File: config.mk
export PLATFORM = ihp-sg13g2
export DESIGN_NAME = da_mac_3
export DESIGN_NICKNAME = d
export VERILOG_FILES = /design/src/rtl/da_pkg.sv /design/src/rtl/da_rom_3.sv /design/src/rtl/da_mac_3.sv
export SDC_FILE = /design/constraint.sdc
export NUM_CORES = 1
export LEC_CHECK = 0
export ABC_AREA = 1
export BUFFER_PORTS_ARGS = -buffer_cell sg13g2_buf_1
export CAP_MARGIN = 10
export CORE_MARGIN = 30
export CORE_UTILIZATION = 40
export CTS_CLUSTER_SIZE = 7
export DETAILED_ROUTE_END_ITERATION = 12
export PLACE_DENSITY = 0.69
export SYNTH_ARGS = -nofsm -noshare
export SYNTH_HDL_FRONTEND = slang
export SYNTH_SLANG_ARGS = --single-unit
File: constraint.sdc
create_clock -name clk -period 1.57 [get_ports clk]
set_clock_uncertainty 0.1 [all_clocks]
set_input_delay 0.2355 -clock clk [delete_from_list [all_inputs] [get_ports clk]]
set_output_delay 0.2355 -clock clk [all_outputs]
set_load 0.05 [all_outputs]
File: src/rtl/da_pkg.sv
// -----------------------------------------------------------------------------
// da_pkg
//   Shared definitions for the three-input distributed-arithmetic MAC.
//   ROM_ADDR_W : one address bit per input sample (x0 -> bit 0 ... x2 -> bit 2)
//   ROM_DATA_W : ROM word width. It holds any sum of three 4-bit signed weights.
//   COEFF_W    : width of each signed coefficient
//   state_t    : MAC sequencer state, 2-bit encoding
// -----------------------------------------------------------------------------
package da_pkg;

  localparam int ROM_ADDR_W = 3;
  localparam int ROM_DATA_W = 6;
  localparam int COEFF_W    = 4;

  typedef enum logic [1:0] {
    IDLE  = 2'd0,
    SHIFT = 2'd1,
    DONE  = 2'd2
  } state_t;

  // Converts an integer weight to a sign-extended ROM-width value.
  // Weights lie in [-8, 7], so the conversion is exact.
  function automatic logic signed [ROM_DATA_W-1:0] coeff_to_word(input int c);
    logic signed [COEFF_W-1:0] narrow;
    narrow = COEFF_W'(c);
    return {{(ROM_DATA_W-COEFF_W){narrow[COEFF_W-1]}}, narrow};
  endfunction

endpackage

File: src/rtl/da_rom_3.sv
// -----------------------------------------------------------------------------
// da_rom_3
//   Combinational three-input DA ROM. For address bit pattern {b2,b1,b0} it
//   returns b0*COEFFICIENT_0 + b1*COEFFICIENT_1 + b2*COEFFICIENT_2.
//   Ports:
//     addr  in  ROM_ADDR_W  bit-slice {x2[k], x1[k], x0[k]}
//     data  out ROM_DATA_W  signed partial-sum word
//   Parameters:
//     COEFFICIENT_0..2  signed 4-bit weights (integer values in [-8, 7])
// -----------------------------------------------------------------------------
module da_rom_3
  import da_pkg::*;
#(
  parameter int COEFFICIENT_0 = 1,
  parameter int COEFFICIENT_1 = 1,
  parameter int COEFFICIENT_2 = 1
) (
  input  logic        [ROM_ADDR_W-1:0] addr,
  output logic signed [ROM_DATA_W-1:0] data
);

  localparam logic signed [ROM_DATA_W-1:0] W0 = coeff_to_word(COEFFICIENT_0);
  localparam logic signed [ROM_DATA_W-1:0] W1 = coeff_to_word(COEFFICIENT_1);
  localparam logic signed [ROM_DATA_W-1:0] W2 = coeff_to_word(COEFFICIENT_2);

  // The largest magnitude is 3 * 8 = 24, so the 6-bit word never wraps.
  always_comb begin
    data = '0;
    if (addr[0]) data = data + W0;
    if (addr[1]) data = data + W1;
    if (addr[2]) data = data + W2;
  end

endmodule

File: src/rtl/da_mac_3.sv
// -----------------------------------------------------------------------------
// da_mac_3
//   Bit-serial distributed-arithmetic MAC computing
//     result = COEFFICIENT_0*x0 + COEFFICIENT_1*x1 + COEFFICIENT_2*x2
//   A sample set is taken in IDLE. The block then spends DATA_WIDTH cycles in
//   SHIFT, with one bit-slice per cycle, LSB first. It then holds the result in
//   DONE until that result is consumed.
//
//   Handshake: a transfer happens on a rising edge where valid and ready are
//   both high. in_ready is high only in IDLE and out_valid is high only in
//   DONE, so the two are never high together and jobs never overlap. Both
//   flags and result come directly from registers.
//
//   Ports:
//     clk        in   rising-edge clock
//     rst        in   asynchronous active-high reset
//     in_valid   in   x0..x2 valid
//     in_ready   out  block can accept a sample set (IDLE)
//     x0..x2     in   DATA_WIDTH signed samples (ROM address bits 0..2)
//     out_valid  out  result valid (DONE)
//     out_ready  in   downstream accepts result
//     result     out  OUT_WIDTH signed dot product
// -----------------------------------------------------------------------------
module da_mac_3
  import da_pkg::*;
#(
  parameter int DATA_WIDTH    = 4,
  parameter int OUT_WIDTH     = 10,
  parameter int COEFFICIENT_0 = 1,
  parameter int COEFFICIENT_1 = 1,
  parameter int COEFFICIENT_2 = 1
) (
  input  logic                  clk,
  input  logic                  rst,
  input  logic                  in_valid,
  output logic                  in_ready,
  input  logic [DATA_WIDTH-1:0] x0,
  input  logic [DATA_WIDTH-1:0] x1,
  input  logic [DATA_WIDTH-1:0] x2,
  output logic                  out_valid,
  input  logic                  out_ready,
  output logic [OUT_WIDTH-1:0]  result
);

  localparam int CNT_W = (DATA_WIDTH > 2) ? $clog2(DATA_WIDTH) : 1;
  localparam logic [CNT_W-1:0] LAST_CNT = CNT_W'(DATA_WIDTH - 1);

  state_t                       state;
  logic        [DATA_WIDTH-1:0] sr0, sr1, sr2;
  logic        [CNT_W-1:0]      cnt;
  logic signed [OUT_WIDTH-1:0]  acc;

  logic        [ROM_ADDR_W-1:0] rom_addr;
  logic signed [ROM_DATA_W-1:0] rom_data;
  logic signed [OUT_WIDTH-1:0]  rom_ext;
  logic signed [OUT_WIDTH-1:0]  term;
  logic signed [OUT_WIDTH-1:0]  acc_next;
  logic                         last_slice;

  // Bit-slice address: bit k of every sample, taken from the shift-register LSBs.
  assign rom_addr = {sr2[0], sr1[0], sr0[0]};

  da_rom_3 #(
    .COEFFICIENT_0 (COEFFICIENT_0),
    .COEFFICIENT_1 (COEFFICIENT_1),
    .COEFFICIENT_2 (COEFFICIENT_2)
  ) u_rom (
    .addr (rom_addr),
    .data (rom_data)
  );

  // The MSB slice has negative weight in two's complement, so it is
  // subtracted. The output width leaves headroom, so no saturation is needed.
  always_comb begin
    rom_ext    = {{(OUT_WIDTH-ROM_DATA_W){rom_data[ROM_DATA_W-1]}}, rom_data};
    term       = rom_ext <<< cnt;
    last_slice = (cnt == LAST_CNT);
    acc_next   = last_slice ? (acc - term) : (acc + term);
  end

  always_ff @(posedge clk or posedge rst) begin
    if (rst) begin
      state     <= IDLE;
      in_ready  <= 1'b1;
      out_valid <= 1'b0;
      result    <= '0;
      sr0       <= '0;
      sr1       <= '0;
      sr2       <= '0;
      cnt       <= '0;
      acc       <= '0;
    end else begin
      case (state)
        IDLE: begin
          // Samples are captured only on the accepting edge.
          if (in_valid) begin
            sr0      <= x0;
            sr1      <= x1;
            sr2      <= x2;
            acc      <= '0;
            cnt      <= '0;
            in_ready <= 1'b0;
            state    <= SHIFT;
          end
        end

        SHIFT: begin
          acc <= acc_next;
          sr0 <= sr0 >> 1;
          sr1 <= sr1 >> 1;
          sr2 <= sr2 >> 1;
          if (last_slice) begin
            cnt       <= '0;
            result    <= acc_next;
            out_valid <= 1'b1;
            state     <= DONE;
          end else begin
            cnt <= cnt + 1'b1;
          end
        end

        DONE: begin
          // result stays unchanged until downstream takes it.
          if (out_ready) begin
            out_valid <= 1'b0;
            in_ready  <= 1'b1;
            state     <= IDLE;
          end
        end

        default: begin
          out_valid <= 1'b0;
          in_ready  <= 1'b1;
          state     <= IDLE;
        end
      endcase
    end
  end

endmodule

==> qor.txt <==
Outcome: finished, violations left
Failing checks: negative setup slack
GRT Overall Usage: 3.79%
Initial core utilization: 40.6%
CP max-delay cell: dfrbpq_2
XOR/XNOR Fraction of Synth Area: 5.96%
Core ar.: 8980 um2
Worst Path Required: 1.58 ns
Largest family of logic cells by synthesized area: simple AND/OR/NAND/NOR gates
Nets: 343
Port Buffers: 27
Critical-path maximum fanout: 5
Worst min path class: in2reg
Residual DRC: 0
Drt via density: 5.37
Setup Crit Path Kind: reg2reg
Routability cong.: 0.501
Syn_area_per_cell: 14.7 um2
Post-synthesis register bit count: 38
Max frequency: 568 MHz
Final WL: 6510 um
Syn Std Cell Area: 3650 um2
Initial DRC count: 84
Final Worst Setup Slack: -0.191 ns
Worst setup SP type: flop
WL/cell: 19.6 um
Placed cells: 309
Gate count after technology mapping: 248
Finished Layout Cells: 332
Syn nets: 264
Die Span Y: 156 um
Most frequent cells in the layout: buf_1 (76), nand2_1 (44), o21ai_1 (36)
Area delta synth->final: 19.8%
DRT Pass-1 Iters: 4
Cell taking the most area after synthesis: dfrbpq_1
Cell mode on critical path: nand2_2
Yosys warnings: 1
CP Cell Sequence: nor2_2, o21ai_1, buf_2, nand2_2, nand3b_1, nand2_2, nor2_2, o21ai_1, nand2_1, nand2_2, nand2_2, o21ai_1, nand2_1, nand2_2, xnor2_1, nand2_1, nand2_1
DP HPWL: 5040 um
Clock buffer count from CTS: 9
Crit share post-route: 112%
Worst Max-Slew Pin Slew: 0.232 ns
Grt total ovfl: 0
Vias in the first global route: 1,816
RSZ-0062 raised after global routing: true
# Taps: 0
Post-synthesis sequential area ratio: 51.0%
Max_cap viols: 0
Largest stage delay, worst path: 0.22 ns
Max-slew headroom: 90.7%
Worst path buffer plus inverter count: 1
Yosys top cell area share: 51.0%
Clock Pin Slew Worst Setup and Hold Paths: 0.04 ns
Setup Viol. Count Final: 10
CTS tree: done
Die X: 156 um
Number of diodes: 0
Worst Path Arrival: 1.77 ns
Bufs on Longest Clock Path: 2
Cell row count: 25
Max-fanout violation count: 0
H-Tree Depth: 3
Proportion of synthesized area in mux cells: 0.497%
Via count: 1,784
Critical Path End Type: flop
Initial antenna violation count: 0
Max-slew violations: 0
Die area: 24,200 um2
Largest net degree at the start of global routing: 9
Synth cell types: 22
First-pass GRT wire length: 10,300 um
Share of cells above drive strength 1: 11.4%
Routed Antenna Nets: 0
Clock Latency Late Sink: 0.23 ns
Simple-Gate Fraction of Synth Area: 23.2%
Fin crit period: 1.76 ns
Commonest non-fill, non-tap cell in the layout: buf_1
Crit-path leading delay family: simple AND/OR/NAND/NOR gates
Sink count of the clock tree: 38
Synth top area cells: dfrbpq_1 (51%), nand2_1 (11%), o21ai_1 (8.9%), xnor2_1 (5.2%), inv_1 (4.2%)
IO Count: 28
CTS Root Cell: buf_4
Endpoints failing hold: 0
Compound-Gate Fraction of Synth Area: 13.4%
per-layer routing:
layer | GRT usage (%) | routed length, um | part of all wire [%] | vias to the layer above
Metal1 | - | - | - | 989
Metal2 | 8.54 | 3090 | 47 | 772
Metal3 | 6.78 | 3280 | 50 | 23
Metal4 | 0 | 142 | 2.2 | 0
Metal5 | 0 | 0 | 0 | -
final cells by class:
type                            instances  area [um2]
Clock inverter                          2        10.9
Fill cell                             553        4610
Timing Repair Buffer                   74         543
Inverter                               30         171
Clock buffer                           14         167
Multi-Input combinational cell        174        1610
Sequential cell                        38        1870
registers in the layout, indices dropped and copies added, names as in the netlist:
| register | count |
|---|---|
| in_ready | 1 |
| sr2 | 4 |
| sr0 | 4 |
| out_valid | 1 |
| acc | 10 |
| cnt | 2 |
| result | 10 |
| sr1 | 4 |
| state | 2 |
synthesized netlist by cell type, drive strengths merged:
cell type  instances
mux2               1
a22oi              2
buf                6
nand3b             3
nor2b              3
dfrbpq            38
nand2             60
inv               30
xor2               2
nor2              22
nand3              6
a21oi             15
o21ai             36
xnor2             13
nand2b             8
nor3               3
path summary, 6_finish.rpt:
kind | startpoint | to | slack [ns] | depth (start not counted)
max | sr1[0]$_DFFE_PP0P_ | result[8]$_DFFE_PP0P_ | -0.19 | 17
min reg2reg | result[6]$_DFFE_PP0P_ | result[6]$_DFFE_PP0P_ | 0.19 | 2
max in group asynchronous | rst | acc[2]$_DFFE_PP0P_ | 0.76 | 4
max reg2reg | sr1[0]$_DFFE_PP0P_ | result[8]$_DFFE_PP0P_ | -0.19 | 17
min in group asynchronous | rst | out_valid$_DFFE_PP0P_ | 0.20 | 2
min | x1[3] | sr1[3]$_DFFE_PP0P_ | 0.07 | 3
kinds of logic (layout without fill, tap and decap cells):
family | after synthesis | after routing
multiplexers | 1 | 1
XOR/XNOR | 15 | 15
flip-flops | 38 | 38
AND/OR/NAND/NOR | 105 | 105
buffers and inverters | 36 | 120
AO/OA/AOI/OAI | 53 | 53
worst register-to-register path, stage by stage (launching register included):
cell	delay [ns]
dfrbpq_2	0.22
nor2_2	0.04
o21ai_1	0.12
buf_2	0.12
nand2_2	0.05
nand3b_1	0.12
nand2_2	0.05
nor2_2	0.04
o21ai_1	0.10
nand2_1	0.08
nand2_2	0.05
nand2_2	0.05
o21ai_1	0.14
nand2_1	0.09
nand2_2	0.04
xnor2_1	0.10
nand2_1	0.08
nand2_1	0.04
per-stage QoR:
step	setup WS, ns	hold slack [ns]	cell area (um2)	util, %	TNS [ns]
2_1_floorplan	-0.00849	0.166	3650	-	-0.0158
3_3_place_gp	-0.119	0.176	4100	45.6	-0.419
3_5_place_dp	-0.144	0.179	4100	45.6	-0.763
4_1_cts	-0.139	0.0677	4350	48.4	-0.951
5_1_grt	-0.333	0.0673	4370	48.7	-2.70
6_report	-0.191	0.0749	4370	48.7	-1.08
repair_timing:
item / 4_1_cts / 5_1_grt
setup buffers: 8 / 2
hold buffers: 0 / 0
pin swaps: 4 / 7
cloned: 0 / 0
setup endpoints to repair: 10 / 12
gates resized for setup: 5 / 8
Power is not shown: default switching activity piles up to over one toggle a cycle in this logic, so the estimate is an artifact.
